`config.mk`:
```
export PLATFORM = asap7
export DESIGN_NAME = cpu_control_unit_flat
export DESIGN_NICKNAME = d
export VERILOG_FILES = /design/src/rtl/cpu_pkg.sv /design/src/rtl/cpu_control_unit_if.sv /design/src/rtl/cpu_decoder.sv /design/src/rtl/cpu_control_unit.sv /design/src/flat_wrapper.sv
export SDC_FILE = /design/constraint.sdc
export NUM_CORES = 1
export LEC_CHECK = 0
export ABC_CLOCK_PERIOD_IN_PS = 295
export BUFFER_PORTS_ARGS = -buffer_cell BUFx3_ASAP7_75t_R
export CORE_MARGIN = 1.2
export CORE_UTILIZATION = 51
export CORNER = BC
export CTS_CLUSTER_DIAMETER = 40
export DETAILED_ROUTE_END_ITERATION = 10
export MAX_ROUTING_LAYER = M5
export PLACE_DENSITY = 0.73
export SLEW_MARGIN = 40
export SYNTH_ARGS = -nofsm -noshare
export SYNTH_HDL_FRONTEND = slang
export SYNTH_SLANG_ARGS = --single-unit
export TNS_END_PERCENT = 1
```
`constraint.sdc`:
```
# times in ps, capacitances in fF
create_clock -name clk_i -period 295 [get_ports clk_i]
set_input_delay 14.75 -clock clk_i [delete_from_list [all_inputs] [get_ports clk_i]]
set_output_delay 14.75 -clock clk_i [all_outputs]
set_load 1 [all_outputs]
```
`src/rtl/cpu_pkg.sv`:
```
// Shared definitions for the 4-bit CPU: widths, instruction fields,
// opcode values, ALU operation codes and sequencer state encoding.
package cpu_pkg;

  localparam int ALU_BIT_WIDTH        = 4;
  localparam int OPERATION_CODE_WIDTH = 3;
  localparam int INSTR_WIDTH          = 8;

  // Instruction field positions: [7:4] opcode, [3:0] operand
  localparam int OPC_MSB  = 7;
  localparam int OPC_LSB  = 4;
  localparam int OPND_MSB = 3;
  localparam int OPND_LSB = 0;

  // Opcodes
  localparam logic [3:0] OPC_NOP  = 4'h0;
  localparam logic [3:0] OPC_XOR  = 4'h1;
  localparam logic [3:0] OPC_AND  = 4'h2;
  localparam logic [3:0] OPC_OR   = 4'h3;
  localparam logic [3:0] OPC_ADD  = 4'h4;
  localparam logic [3:0] OPC_INC  = 4'h5;
  localparam logic [3:0] OPC_DEC  = 4'h6;
  localparam logic [3:0] OPC_SUB  = 4'h7;
  localparam logic [3:0] OPC_LDA  = 4'h8;
  localparam logic [3:0] OPC_STA  = 4'h9;
  localparam logic [3:0] OPC_JMP  = 4'hA;
  localparam logic [3:0] OPC_JC   = 4'hB;
  localparam logic [3:0] OPC_LDI  = 4'hC;
  localparam logic [3:0] OPC_HLT  = 4'hF;

  // ALU operation codes (the ALU decodes these directly)
  localparam logic [2:0] OC_XOR     = 3'b001;
  localparam logic [2:0] OC_AND     = 3'b010;
  localparam logic [2:0] OC_OR      = 3'b011;
  localparam logic [2:0] OC_ADD     = 3'b100;
  localparam logic [2:0] OC_ADD_ONE = 3'b101;
  localparam logic [2:0] OC_SUB_ONE = 3'b110;
  localparam logic [2:0] OC_SUB     = 3'b111;

  typedef enum logic [2:0] {
    ST_FETCH  = 3'd0,
    ST_DECODE = 3'd1,
    ST_MEM    = 3'd2,
    ST_EXEC   = 3'd3,
    ST_HALT   = 3'd4
  } state_e;

  function automatic logic [3:0] opcode_of(input logic [INSTR_WIDTH-1:0] instr);
    return instr[OPC_MSB:OPC_LSB];
  endfunction

  function automatic logic [3:0] operand_of(input logic [INSTR_WIDTH-1:0] instr);
    return instr[OPND_MSB:OPND_LSB];
  endfunction

endpackage

```
`src/rtl/cpu_control_unit_if.sv`:
```
// Data-memory req/ack bus between the CPU sequencer (master) and memory (slave).
interface cpu_control_unit_if #(
  parameter int DATA_W = cpu_pkg::ALU_BIT_WIDTH,
  parameter int ADDR_W = cpu_pkg::ALU_BIT_WIDTH
);
  logic              req;
  logic              we;
  logic [ADDR_W-1:0] addr;
  logic [DATA_W-1:0] wdata;
  logic [DATA_W-1:0] rdata;
  logic              ack;

  modport master (output req, we, addr, wdata, input rdata, ack);
  modport slave  (input req, we, addr, wdata, output rdata, ack);
endinterface

```
`src/rtl/cpu_decoder.sv`:
```
// Combinational opcode decoder: classifies an opcode into the control
// attributes the sequencer needs. Unlisted opcodes decode as NOP.
module cpu_decoder
  import cpu_pkg::*;
(
  input  logic [3:0] i_opcode,
  output logic       o_needs_mem,
  output logic       o_mem_write,
  output logic       o_alu_op,
  output logic       o_writes_carry,
  output logic       o_is_jump,
  output logic       o_is_jc,
  output logic       o_is_halt,
  output logic       o_uses_imm_one
);

  // Opcode to control attributes
  always_comb begin
    o_needs_mem    = 1'b0;
    o_mem_write    = 1'b0;
    o_alu_op       = 1'b0;
    o_writes_carry = 1'b0;
    o_is_jump      = 1'b0;
    o_is_jc        = 1'b0;
    o_is_halt      = 1'b0;
    o_uses_imm_one = 1'b0;
    case (i_opcode)
      OPC_XOR, OPC_AND, OPC_OR: begin
        o_needs_mem = 1'b1;
        o_alu_op    = 1'b1;
      end
      OPC_ADD, OPC_SUB: begin
        o_needs_mem    = 1'b1;
        o_alu_op       = 1'b1;
        o_writes_carry = 1'b1;
      end
      OPC_INC, OPC_DEC: begin
        o_alu_op       = 1'b1;
        o_writes_carry = 1'b1;
        o_uses_imm_one = 1'b1;
      end
      OPC_LDA: o_needs_mem = 1'b1;
      OPC_STA: begin
        o_needs_mem = 1'b1;
        o_mem_write = 1'b1;
      end
      OPC_JMP: o_is_jump = 1'b1;
      OPC_JC:  o_is_jc   = 1'b1;
      OPC_HLT: o_is_halt = 1'b1;
      default: ;
    endcase
  end

endmodule

```
`src/rtl/cpu_control_unit.sv`:
```
// Sequencer for the 4-bit CPU: fetch/decode/mem/exec FSM that drives the
// external combinational ALU and runs a req/ack handshake with data memory.
// PC, instruction register, operand register, accumulator and carry live here.
module cpu_control_unit
  import cpu_pkg::*;
#(
  parameter int ALU_BIT_WIDTH        = cpu_pkg::ALU_BIT_WIDTH,
  parameter int OPERATION_CODE_WIDTH = cpu_pkg::OPERATION_CODE_WIDTH
) (
  input  logic                            clk_i,
  input  logic                            rst_ni,
  output logic [ALU_BIT_WIDTH-1:0]        instr_addr_o,
  input  logic [INSTR_WIDTH-1:0]          instr_i,
  cpu_control_unit_if.master              mem_bus,
  output logic [ALU_BIT_WIDTH-1:0]        alu_a_o,
  output logic [ALU_BIT_WIDTH-1:0]        alu_b_o,
  output logic [OPERATION_CODE_WIDTH-1:0] alu_oc_o,
  input  logic [ALU_BIT_WIDTH-1:0]        alu_result_i,
  input  logic                            alu_carry_i,
  output logic [ALU_BIT_WIDTH-1:0]        acc_o,
  output logic                            carry_o,
  output logic                            halted_o
);

  localparam logic [ALU_BIT_WIDTH-1:0] ONE = ALU_BIT_WIDTH'(1);

  state_e                          r_state;
  logic [ALU_BIT_WIDTH-1:0]        r_pc;
  logic [INSTR_WIDTH-1:0]          r_ir;
  logic [ALU_BIT_WIDTH-1:0]        r_opnd;
  logic [ALU_BIT_WIDTH-1:0]        r_acc;
  logic                            r_carry;
  logic [OPERATION_CODE_WIDTH-1:0] r_oc;
  logic                            r_halted;
  logic                            r_req;
  logic                            r_we;
  logic [ALU_BIT_WIDTH-1:0]        r_addr;
  logic [ALU_BIT_WIDTH-1:0]        r_wdata;

  logic [3:0]                      w_opcode;
  logic [ALU_BIT_WIDTH-1:0]        w_operand;
  logic                            w_needs_mem;
  logic                            w_mem_write;
  logic                            w_alu_op;
  logic                            w_writes_carry;
  logic                            w_is_jump;
  logic                            w_is_jc;
  logic                            w_is_halt;
  logic                            w_uses_imm_one;

  // Decode works only from the registered IR, so nothing reaches the ALU
  // combinationally from the ROM data.
  assign w_opcode  = opcode_of(r_ir);
  assign w_operand = operand_of(r_ir);

  cpu_decoder u_decoder (
    .i_opcode       (w_opcode),
    .o_needs_mem    (w_needs_mem),
    .o_mem_write    (w_mem_write),
    .o_alu_op       (w_alu_op),
    .o_writes_carry (w_writes_carry),
    .o_is_jump      (w_is_jump),
    .o_is_jc        (w_is_jc),
    .o_is_halt      (w_is_halt),
    .o_uses_imm_one (w_uses_imm_one)
  );

  // Main sequencer: state, handshake, operand capture, writeback and PC update
  always_ff @(posedge clk_i or negedge rst_ni) begin
    if (!rst_ni) begin
      r_state  <= ST_FETCH;
      r_pc     <= '0;
      r_ir     <= '0;
      r_opnd   <= '0;
      r_acc    <= '0;
      r_carry  <= 1'b0;
      r_oc     <= '0;
      r_halted <= 1'b0;
      r_req    <= 1'b0;
      r_we     <= 1'b0;
      r_addr   <= '0;
      r_wdata  <= '0;
    end else begin
      case (r_state)
        ST_FETCH: begin
          r_ir    <= instr_i;
          r_state <= ST_DECODE;
        end
        ST_DECODE: begin
          r_oc <= w_opcode[OPERATION_CODE_WIDTH-1:0];
          if (w_is_halt) begin
            r_halted <= 1'b1;
            r_state  <= ST_HALT;
          end else if (w_needs_mem) begin
            // Bus fields are set together with req and held until ack
            r_req   <= 1'b1;
            r_we    <= w_mem_write;
            r_addr  <= w_operand;
            r_wdata <= r_acc;
            r_state <= ST_MEM;
          end else begin
            r_opnd  <= w_uses_imm_one ? ONE : w_operand;
            r_state <= ST_EXEC;
          end
        end
        ST_MEM: begin
          if (mem_bus.ack) begin
            r_req   <= 1'b0;
            r_opnd  <= mem_bus.rdata;
            r_state <= ST_EXEC;
          end
        end
        ST_EXEC: begin
          if (w_alu_op) begin
            r_acc <= alu_result_i;
            if (w_writes_carry) begin
              r_carry <= alu_carry_i;
            end
          end else if (w_opcode == OPC_LDA || w_opcode == OPC_LDI) begin
            r_acc <= r_opnd;
          end
          if (w_is_jump || (w_is_jc && r_carry)) begin
            r_pc <= w_operand;
          end else begin
            r_pc <= r_pc + ONE;
          end
          r_state <= ST_FETCH;
        end
        ST_HALT: r_state <= ST_HALT;
        default: r_state <= ST_FETCH;
      endcase
    end
  end

  assign instr_addr_o  = r_pc;
  assign alu_a_o       = r_acc;
  assign alu_b_o       = r_opnd;
  assign alu_oc_o      = r_oc;
  assign acc_o         = r_acc;
  assign carry_o       = r_carry;
  assign halted_o      = r_halted;
  assign mem_bus.req   = r_req;
  assign mem_bus.we    = r_we;
  assign mem_bus.addr  = r_addr;
  assign mem_bus.wdata = r_wdata;

endmodule

```
`src/flat_wrapper.sv`:
```
// flat-port wrapper written by rule: the top's interface ports become plain ports
module cpu_control_unit_flat import cpu_pkg::*;
#(
  parameter int ALU_BIT_WIDTH        = cpu_pkg::ALU_BIT_WIDTH,
  parameter int OPERATION_CODE_WIDTH = cpu_pkg::OPERATION_CODE_WIDTH
)
  (clk_i, rst_ni, instr_addr_o, instr_i, alu_a_o, alu_b_o, alu_oc_o, alu_result_i, alu_carry_i, acc_o, carry_o, halted_o, mem_bus_req, mem_bus_we, mem_bus_addr, mem_bus_wdata, mem_bus_rdata, mem_bus_ack);
  cpu_control_unit_if #(.DATA_W(4), .ADDR_W(4)) mem_bus_i ();
  input  logic clk_i;
  input  logic rst_ni;
  output logic [ALU_BIT_WIDTH-1:0] instr_addr_o;
  input  logic [INSTR_WIDTH-1:0] instr_i;
  output logic [ALU_BIT_WIDTH-1:0] alu_a_o;
  output logic [ALU_BIT_WIDTH-1:0] alu_b_o;
  output logic [OPERATION_CODE_WIDTH-1:0] alu_oc_o;
  input  logic [ALU_BIT_WIDTH-1:0] alu_result_i;
  input  logic alu_carry_i;
  output logic [ALU_BIT_WIDTH-1:0] acc_o;
  output logic carry_o;
  output logic halted_o;
  output wire logic [$bits(mem_bus_i.req)-1:0] mem_bus_req;
  output wire logic [$bits(mem_bus_i.we)-1:0] mem_bus_we;
  output wire logic [$bits(mem_bus_i.addr)-1:0] mem_bus_addr;
  output wire logic [$bits(mem_bus_i.wdata)-1:0] mem_bus_wdata;
  input wire logic [$bits(mem_bus_i.rdata)-1:0] mem_bus_rdata;
  input wire logic [$bits(mem_bus_i.ack)-1:0] mem_bus_ack;
  assign mem_bus_req = mem_bus_i.req;
  assign mem_bus_we = mem_bus_i.we;
  assign mem_bus_addr = mem_bus_i.addr;
  assign mem_bus_wdata = mem_bus_i.wdata;
  assign mem_bus_i.rdata = mem_bus_rdata;
  assign mem_bus_i.ack = mem_bus_ack;
  cpu_control_unit #(.ALU_BIT_WIDTH(ALU_BIT_WIDTH), .OPERATION_CODE_WIDTH(OPERATION_CODE_WIDTH)) u_core (.clk_i(clk_i), .rst_ni(rst_ni), .instr_addr_o(instr_addr_o), .instr_i(instr_i), .mem_bus(mem_bus_i), .alu_a_o(alu_a_o), .alu_b_o(alu_b_o), .alu_oc_o(alu_oc_o), .alu_result_i(alu_result_i), .alu_carry_i(alu_carry_i), .acc_o(acc_o), .carry_o(carry_o), .halted_o(halted_o));
endmodule
```
Word-level counts from Yosys, hierarchy flattened
Index checks and enable logic that the tools add are counted.
{"block": "classes", "n_eq_ne": 21, "mux": 24, "bitwise": 1, "n_addsub": 1, "reduce_logical": 16}
{"operator": "two-way mux 4 bit", "count": 7}
{"operator": "== test 4 bit (second input constant)", "count": 6}
{"operator": "== test 4 x 3 -> 1 bit (second input constant)", "count": 4}
{"operator": "OR reduction 7 bit", "count": 2}
{"operator": "two-way mux 1 bit", "count": 12}
{"operator": "one-hot mux 3 bit (4 select lines)", "count": 1}
{"operator": "== test 4 x 2 -> 1 bit (second input constant)", "count": 2}
{"operator": "!= test 2 bit (second input constant)", "count": 4}
{"operator": "one-hot mux 4 bit (2 select lines)", "count": 1}
{"operator": "AND reduction 4 bit", "count": 2}
{"operator": "== test 3 x 2 -> 1 bit (second input constant)", "count": 2}
{"operator": "two-way mux 3 bit", "count": 2}
{"operator": "AND reduction 3 bit", "count": 2}
{"operator": "adder 4 x 1 -> 4 bit (second input constant)", "count": 1}
{"operator": "== test 4 x 1 -> 1 bit (second input constant)", "count": 1}
{"operator": "AND reduction 2 bit", "count": 2}
{"operator": "nonzero test 2 bit", "count": 2}
{"operator": "OR reduction 4 bit", "count": 1}
{"operator": "== test 3 x 1 -> 1 bit (second input constant)", "count": 1}
{"operator": "== test 3 bit (second input constant)", "count": 1}
{"operator": "logical NOT 3 bit", "count": 1}
{"operator": "logical OR 1 bit", "count": 2}
{"operator": "one-hot mux 1 bit (2 select lines)", "count": 1}
{"operator": "OR reduction 2 bit", "count": 1}
{"operator": "2 further kinds", "count": 2}
{"block": "word_totals", "regBits": 38, "output_inout_bits": 31, "elab_cells": 75, "inputBits": 20}

Logic depth before layout (Yosys ltp)
Gate-level depths: netlist of the first run.
{"block": "depth", "word_depth": 7, "ltp_mapped": 7, "depth_no_buf": 5}

Modules after synthesis
A second synthesis of the first run with hierarchy kept.
{"block": "hier_totals", "hier_cells": 216, "hier_area_um2": 30.472}
{"mod": "cpu_control_unit", "cells_per_inst": 199, "instances": 1, "seq_area_each_um2": 14.405, "area_per_inst_um2": 28.679}
{"mod": "cpu_decoder", "cells_per_inst": 17, "instances": 1, "seq_area_each_um2": 0.000, "area_per_inst_um2": 1.793}

Worst setup path before layout of the first run
No wires, ideal clock.
{"block": "synth_timing", "path_type": "reg2reg", "from": "register u_core.r_state[0]", "to": "register u_core.r_opnd[0] (netlist: u_core.alu_b_o[0])", "arrival_ps": 172.2, "n_path_buf": 1, "path_slack_ps": 108.1, "setup_time_ps": 14.6, "t_required_ps": 280.4, "stages_incl_launch_ff": 7, "period_less_slack_ps": 186.9, "path_cell_list": "DFFASRHQNx1 > INVx1 > AND2x4 > AND4x2 > BUFx6f > OA21x2 > AO21x2"}
{"block": "synth_between", "elab_chain_len": 3, "elab_cells_between_ends": 8, "classes_between": "5 x eq/ne; 1 x mux; 2 x reduce/logical"}
{"element": "from (decl)", "line": "cpu_control_unit.sv:27", "text": "state_e r_state;"}
{"element": "from (signal assigned)", "line": "cpu_control_unit.sv:71", "text": "r_state <= ST_FETCH;"}
{"element": "from (signal assigned)", "line": "cpu_control_unit.sv:87", "text": "r_state <= ST_DECODE;"}
{"element": "from (signal assigned)", "line": "cpu_control_unit.sv:93", "text": "r_state <= ST_HALT;"}
{"element": "== test 3 x 1 -> 1 bit / == test 3 x 2 -> 1 bit (equally long branches)", "line": "cpu_control_unit.sv:84", "text": "case (r_state)"}
{"element": "!= test 2 bit (no line) / nonzero test 2 bit (equally long branches)"}
{"element": "AND reduction 4 bit (no line)"}
{"element": "to (signal assigned)", "line": "cpu_control_unit.sv:102", "text": "r_opnd <= w_uses_imm_one ? ONE : w_operand;"}
{"element": "to (signal assigned)", "line": "cpu_control_unit.sv:109", "text": "r_opnd <= mem_bus.rdata;"}
{"element": "to (decl)", "line": "cpu_control_unit.sv:30", "text": "logic [ALU_BIT_WIDTH-1:0] r_opnd;"}
Several ways; a longest one is shown, not always the timed one.
A chain may end at the register's enable or synchronous reset.

Worst setup path in the final report of the first run
{"block": "layout_timing", "from": "register u_core.r_ir[5]", "to": "register u_core.r_opnd[0] (netlist: u_core.alu_b_o[0])"}
{"block": "layout_between", "elab_chain_len": 7, "elab_cells_between_ends": 22, "classes_between": "12 x eq/ne; 7 x mux; 3 x reduce/logical"}
{"element": "from (decl)", "line": "cpu_control_unit.sv:29", "text": "logic [INSTR_WIDTH-1:0] r_ir;"}
{"element": "from (signal assigned)", "line": "cpu_control_unit.sv:86", "text": "r_ir <= instr_i;"}
{"element": "== test 4 x 3 -> 1 bit", "line": "cpu_decoder.sv:27", "text": "case (i_opcode)"}
{"element": "OR reduction 2 bit"}
{"element": "two-way mux 1 bit", "line": "cpu_decoder.sv:27"}
{"element": "two-way mux 4 bit", "line": "cpu_control_unit.sv:102"}
{"element": "two-way mux 4 bit", "line": "cpu_control_unit.sv:94", "text": "end else if (w_needs_mem) begin"}
{"element": "two-way mux 4 bit", "line": "cpu_control_unit.sv:91", "text": "if (w_is_halt) begin"}
{"element": "one-hot mux 4 bit (2 select lines)", "line": "cpu_control_unit.sv:84"}
Several ways; a longest one is shown, not always the timed one. The select of a mux whose other input is x is not followed.

==> results.yml, run 1 <==
power_and_ir_drop:
  p_leak_uw: 0.0185
  seqPwrFrac_pct: 35.4
  p_switching_uw: 508
  switching_share_pct: 39.9
  power.clock.fraction_pct: 8.0
  combPwrFrac_pct: 56.7
  vdd_drop_max_uv: 7400
  power_density_mw_per_mm2: 32900
  p_int_uw: 766
worst_setup_path:
  r2r_cells: 5
  start_kind: "register"
  worstPathCellList: "NOR2x1 -> NAND2x1 -> AND4x2 -> OA21x2 -> AO21x2"
  r2r_start: "u_core.r_ir[5]"
  path_max_fanout: 22
  critPathKind: "reg2reg"
  slowest_stage: "DFFASRHQNx1"
  crit_buf_inv: 0
  crit_arrival_ps: 256
  crit_path_end_kind: "register"
  startpoint: "u_core.r_ir[5]"
  crit_required_ps: 322
  max_stage_delay_ps: 74
  cp_top_family: "simple AND/OR/NAND/NOR gates"
  crit_cells: 5
sta:
  report.final.setup_viol: 0
  rsz0062_at_grt: "false"
  fin_skew_ps: 3.78
  fin_crit_ps: 229
  worst_pin_slew_ps: 123
  fin_crit_sh_pct: 77.8
  relSlewSlack_pct: 61.4
  hold_ws_ps: 3.69
  fmax_mhz: 4360
  fin_tns_setup_ps: 0
  maxSlewViolCount: 0
  hold_viol: 0
global_route:
  track_usage_pct: 8.99
  m3_usage_pct: 14.4
  overflow: 0
  grt_max_degree: 39
  grt.m2_usage_pct: 14.4
  grt-busiest-layer: "M2"
  grt_pass1_vias: 2067
  gr-usage-m4_pct: 3.02
  grt_pass1_wl_um: 906
synthesis:
  ys_ff_latch: 38
  yosysTopAreaCellShare_pct: 48.1
  synthTopCellsByCount: "39 x INVx1, 38 x DFFASRHQNx1, 23 x OA21x2, 21 x AO21x1"
  yosysSeqAreaShare_pct: 48.1
  synth.top_cells.by_area: "DFFASRHQNx1 48%, OA21x2 7.8%, AO21x1 6.1%"
  avgSynthCellArea_um2: 0.137
  synth_area_um2: 29.9
  synth_ff_type: "DFFASRHQNx1"
  async_flop_share_pct: 100
  yosysTopAreaCell: "DFFASRHQNx1"
  syn_inst: 218
  yosysMostFrequentCell: "INVx1"
  synth.distinct_cells: 28
  ys_warn_count: 1
placed_design:
  numPortBuffers: 50
  dpl_cell_area_um2: 36.2
  gp_congestion: 0.583
  hpwl_um: 408
  dp_cells: 346
clocking:
  cts-root-buf: "BUFx2"
  ctsHoldBuffers: 26
  cts_tree: "done"
  cts_resized: 0
  cts_buffers: 5
  cts_setup_buffers: 0
  cts.clk_slew.worst_paths_ps: 29
  htree_levels: 2
  clkLatencyLatePin_ps: 40
  cts_max_path_buffers: 2
  cts.sink_count: 38
die:
  die_x_um: 10.1
  die_area_um2: 101
  rows: 27
  io-pin-count: 51
  start_util_pct: 53.9
  fp.coreArea_um2: 55.5
  fp.dieH_um: 10.1
routing:
  via_per_inst: 5.81
  routedWlPerCell_um: 1.42
  vias: 2207
  drt_first_pass_iters: 3
  drt-initial-drc-count: 50
  ant_nets: 0
  routed_wl_um: 540
  drc: 0
  wl_m4_um: 50
  wl_m3_um: 268
  wl_m2_um: 200
outcome:
  status: "completed"
worst_hold_path:
  hold_depth: 4
  min_path_type: "in2reg"
  worstHoldStart: "mem_bus_ack"
layout:
  design_area_um2: 38.7
  fin_nets: 345
  syn2layout_area_growth_pct: 29.4
  fin_cells: 380
  fin_util_pct: 69.8
  antenna_cells: 0
  drive_gt1_share_pct: 36.2
run:
  cap_viol_max_count: 0
## power groups by stage
| stage | Combinational, uW | Sequential (uW) | Clock [uW] |
|---|---|---|---|
| CTS | 726 | 451 | 102 |
| finish | 722 | 451 | 102 |
| global route | 763 | 459 | 108 |
| detailed placement | 717 | 458 | 0 |
| global placement | 714 | 456 | 0 |
| floorplan | 623 | 417 | 0 |
## layout by cell type (no fill, tap or decap), types with 2 or more instances in the layout
cell	Yosys	final
AO22x1	6	6
OAI21x1	5	5
NAND2x1	17	17
AND3x1	5	5
INVx1	39	39
OR3x1	14	14
OA211x2	2	2
OR2x2	2	2
NOR2x1	17	17
AOI21x1	2	2
BUFx3	2	50
AND2x2	2	2
OA21x2	23	23
AO21x1	21	21
BUFx2	7	31
DFFASRHQNx1	38	38
TIEHIx1	1	38
AOI22x1	2	2
INVx3	0	2
## through the flow
| stage | setup slack, ps | total power (uW) |
|---|---|---|
| 2_1_floorplan | 108 | 1040 |
| 3_3_place_gp | 73.0 | 1170 |
| 3_5_place_dp | 71.6 | 1170 |
| 4_1_cts | 66.6 | 1280 |
| 5_1_grt | 58.2 | 1330 |
| 6_report | 65.6 | 1270 |
## final timing paths
path | endpoint | slack, ps
worst max-delay path | u_core.alu_b_o[0] | 66
worst min-delay path | u_core.mem_bus.req | 4
min in group asynchronous | u_core.r_ir[7] | 12
max in group asynchronous | u_core.instr_addr_o[3] | 253
worst max register to register | u_core.alu_b_o[0] | 66
worst min register to register | u_core.halted_o | 37
## metal layers
layer | up-vias | share of wire, %
M1 | 877 | -
M2 | 1178 | 37
M3 | 121 | 50
M4 | 31 | 9.3
M5 | 0 | 3.7
M6 | 0 | 0
M7 | - | 0
## worst min-delay path, cell delays in order
cell	delay, ps
BUFx2	10
BUFx3	13
NAND2x1	6
AO21x1	13
## registers in the layout, indices dropped and copies added, names as in the netlist
| signal | cells |
|---|---|
| u_core.alu_b_o | 4 |
| u_core.r_state | 3 |
| u_core.acc_o | 4 |
| u_core.mem_bus.addr | 4 |
| u_core.instr_addr_o | 4 |
| u_core.mem_bus.we | 1 |
| u_core.alu_oc_o | 3 |
| u_core.mem_bus.req | 1 |
| u_core.halted_o | 1 |
| u_core.r_ir | 8 |
| u_core.mem_bus.wdata | 4 |
| u_core.carry_o | 1 |
## cell type report
cell class,count,area (um^2)
fill,321,16.8
tie,38,1.66
clock buffer,5,0.365
multi-input combinational,127,12.5
clock inverter,3,0.248
tap,54,1.57
sequential,38,14.4
inverter,39,1.71
timing repair buffer,76,6.27
## cell families after synthesis
| kind of cell | synth area share [%] |
|---|---|
| compound gates | 22.3 |
| simple gates | 18.9 |
| buf+inv | 9.94 |
| flops | 48.1 |
| xor+xnor | 0.585 |
| other cells | 0.146 |
(Power assumes the default switching activity.)
==> run 2, diff against run 1 <==
- ABC_AREA: not set -> 1
- ABC_CLOCK_PERIOD_IN_PS: 295 -> 185
- PLACE_DENSITY: 0.73 -> 0.76
- clock period: 295 -> 185 ps (I/O delays scaled with it)
==> run 2 against run 1 <==
Effect of this change:
- count of clock-buffer cells in the layout increased by 1
- core utilization increased by 0.85 points
- worst setup slack got worse by 62 ps
- combinational power increased by 110%
- routed wire length increased by 16%
- clock skew decreased by 0.38 ps
- total power increased by 85%
- global-route usage increased by 0.21 points
- critical path type unchanged
- largest cell class is now multi-input gates
==> results.yml, run 2 <==
layout:
  regMostFlops: "u_core.r_ir"
  drive_gt1_share_pct: 36.5
  largest_register_ffs: 8
  num-fill-cells: 347
  antenna_cells: 0
  fin_cells: 433
  design_area_um2: 44.2
  fin_nets: 396
  final_common_cell: "BUFx3"
  layout_common_cells: "73 x BUFx3, 42 x INVx1, 39 x NAND2x1"
  syn2layout_area_growth_pct: 32.6
worst_hold_path:
  hold_depth: 5
  min_path_type: "in2reg"
worst_setup_path:
  start_kind: "register"
  max_stage_delay_ps: 63
  crit_required_ps: 209
  cpMostUsedCell: "INVx1"
  crit_cells: 6
  crit_buf_inv: 2
  critPathKind: "reg2reg"
  slowest_stage: "DFFASRHQNx1"
  cp_top_family: "flip-flops"
  crit_path_end_kind: "register"
  worstPathCellList: "INVx1 -> NOR2x1 -> NAND2x1 -> INVx1 -> OA21x2 -> AOI21x1"
  crit_arrival_ps: 206
  path_max_fanout: 5
  r2r_cells: 6
placed_design:
  numPortBuffers: 50
  gp_congestion: 0.583
  place_ws_ps: 4.90
  hpwl_um: 483
  dpl_cell_area_um2: 41.2
  dp_cells: 396
synthesis:
  synthTopCellsByCount: "43 x INVx1, 39 x NAND2x1, 38 x DFFASRHQNx1, 27 x OAI21x1, 17 x NOR2x1"
  yosysSeqAreaShare_pct: 43.2
  synth_area_um2: 33.3
  ys_warn_count: 1
  yosysTopAreaCellShare_pct: 43.2
  ys_ff_latch: 38
  synth.distinct_cells: 27
  async_flop_share_pct: 100
  yosysMostFrequentCell: "INVx1"
  yosysTopAreaCell: "DFFASRHQNx1"
  synth_ff_type: "DFFASRHQNx1"
  syn_inst: 246
  avgSynthCellArea_um2: 0.135
  synth.top_cells.by_area: "DFFASRHQNx1 43%, NAND2x1 10%, OAI21x1 9.4%"
routing:
  via_per_inst: 5.56
  drc: 0
  ant_nets: 0
  routed_wl_um: 625
  routedWlPerCell_um: 1.44
  vias: 2409
  drt-initial-drc-count: 45
  wl_m3_um: 318
  wl_m4_um: 50
  drt_first_pass_iters: 4
  wl_m2_um: 231
global_route:
  grt_pass1_vias: 2219
  grt-busiest-layer: "M2"
  track_usage_pct: 9.20
  grt.m2_usage_pct: 14.9
  overflow: 0
  grt_max_degree: 39
  grt_pass1_wl_um: 1010
  gr-usage-m4_pct: 2.78
  m3_usage_pct: 14.6
clocking:
  cts_tree: "done"
  cts_max_path_buffers: 2
  cts.clk_slew.worst_paths_ps: 24
  cts_buffers: 5
  cts-root-buf: "BUFx2"
  htree_levels: 2
  clkLatencyLatePin_ps: 38
  cts.sink_count: 38
power_and_ir_drop:
  vdd_drop_max_uv: 11200
  power_density_mw_per_mm2: 53300
  p_leak_uw: 0.0225
  power_uw: 2360
sta:
  worst_pin_slew_ps: 125
  fmax_mhz: 5520
  relSlewSlack_pct: 61.1
  fin_skew_ps: 3.40
  hold_ws_ps: 1.41
  fin_crit_ps: 181
  maxSlewViolCount: 0
  fin_crit_sh_pct: 97.9
  hold_viol: 0
  layout_setup_ws_ps: 3.80
  report.final.setup_viol: 0
  rsz0062_at_grt: "true"
die:
  fp.dieH_um: 10.5
  die_x_um: 10.5
  die_area_um2: 110
  rows: 29
  start_util_pct: 53.3
  io-pin-count: 51
  fp.coreArea_um2: 62.6
outcome:
  status: "completed"
run:
  cap_viol_max_count: 0
run 2: cell types whose count changed after synthesis, sizes merged, moves of 8 or more:
cell / before / now
OA21: 23 / 14
OAI21: 5 / 27
OR3: 14 / 0
AO21: 22 / 12
INV: 39 / 47
NAND2: 17 / 41
run 2: worst paths after layout:
path | from | end | slack, ps
min reg2reg | u_core.mem_bus.wdata[0] | u_core.mem_bus.wdata[0] | 38
max | u_core.r_ir[6] | u_core.instr_addr_o[3] | 4
min | mem_bus_rdata[1] | u_core.alu_b_o[1] | 1
max in group asynchronous | rst_ni | u_core.carry_o | 146
min in group asynchronous | rst_ni | u_core.acc_o[3] | 14
max reg2reg | u_core.r_ir[6] | u_core.instr_addr_o[3] | 4
run 2: per-stage QoR:
| stage | TNS, ps | util (%) |
|---|---|---|
| finish | 0 | 70.6 |
| global route | -1.82 | 70.6 |
| global placement | 0 | 65.9 |
| detailed placement | 0 | 65.9 |
| floorplan | 0 | - |
| CTS | 0 | 69.7 |
run 2: cells by family (layout without fill, tap and decap cells):
logic type | after synthesis | after routing | share of synthesized area (%)
compound gates | 66 | 66 | 21.8
xor+xnor | 2 | 2 | 0.962
buf+inv | 62 | 154 | 11.5
flops | 38 | 38 | 43.2
other cells | 1 | 38 | 0.131
simple gates | 77 | 77 | 22.4
run 2: timing repair:
action | in CTS | in global routing
setup endpoints to repair | 0 | 18
gates resized for setup | 0 | 1
setup buffers | 0 | 6
hold buffers | 25 | 0
hold endpoints to repair | 53 | 0
run 2: layer usage:
| layer | vias to the layer above | share of wire [%] |
|---|---|---|
| M2 | 1307 | 37 |
| M6 | 0 | 0 |
| M4 | 27 | 8.0 |
| M7 | - | 0 |
| M5 | 0 | 3.8 |
| M1 | 976 | - |
| M3 | 99 | 51 |
run 2: cell type report:
class / instances / area, um^2 / area share (%)
clock buffers: 6 / 0.539 / 1.22
repair buffers: 101 / 8.65 / 19.6
flip-flops and latches: 38 / 14.4 / 32.6
inverters: 47 / 2.22 / 5.01
multi-input cells: 145 / 15.0 / 34.0
tie cells: 38 / 1.66 / 3.76
well taps: 58 / 1.69 / 3.83
run 2: power by group:
part,switching (uW),leakage [uW],internal [uW],total (uW)
logic,834,0.0176,709,1540
clock network,94.2,0.000370,61.0,155
registers,116,0.00446,542,658
total,1040,0.0225,1310,2360
run 2: tightest hold or removal path: stages:
cell and delay [ps]:
BUFx3 10, NAND2x1 9, OAI21x1 7, NAND3x1 11, NAND2x1 6
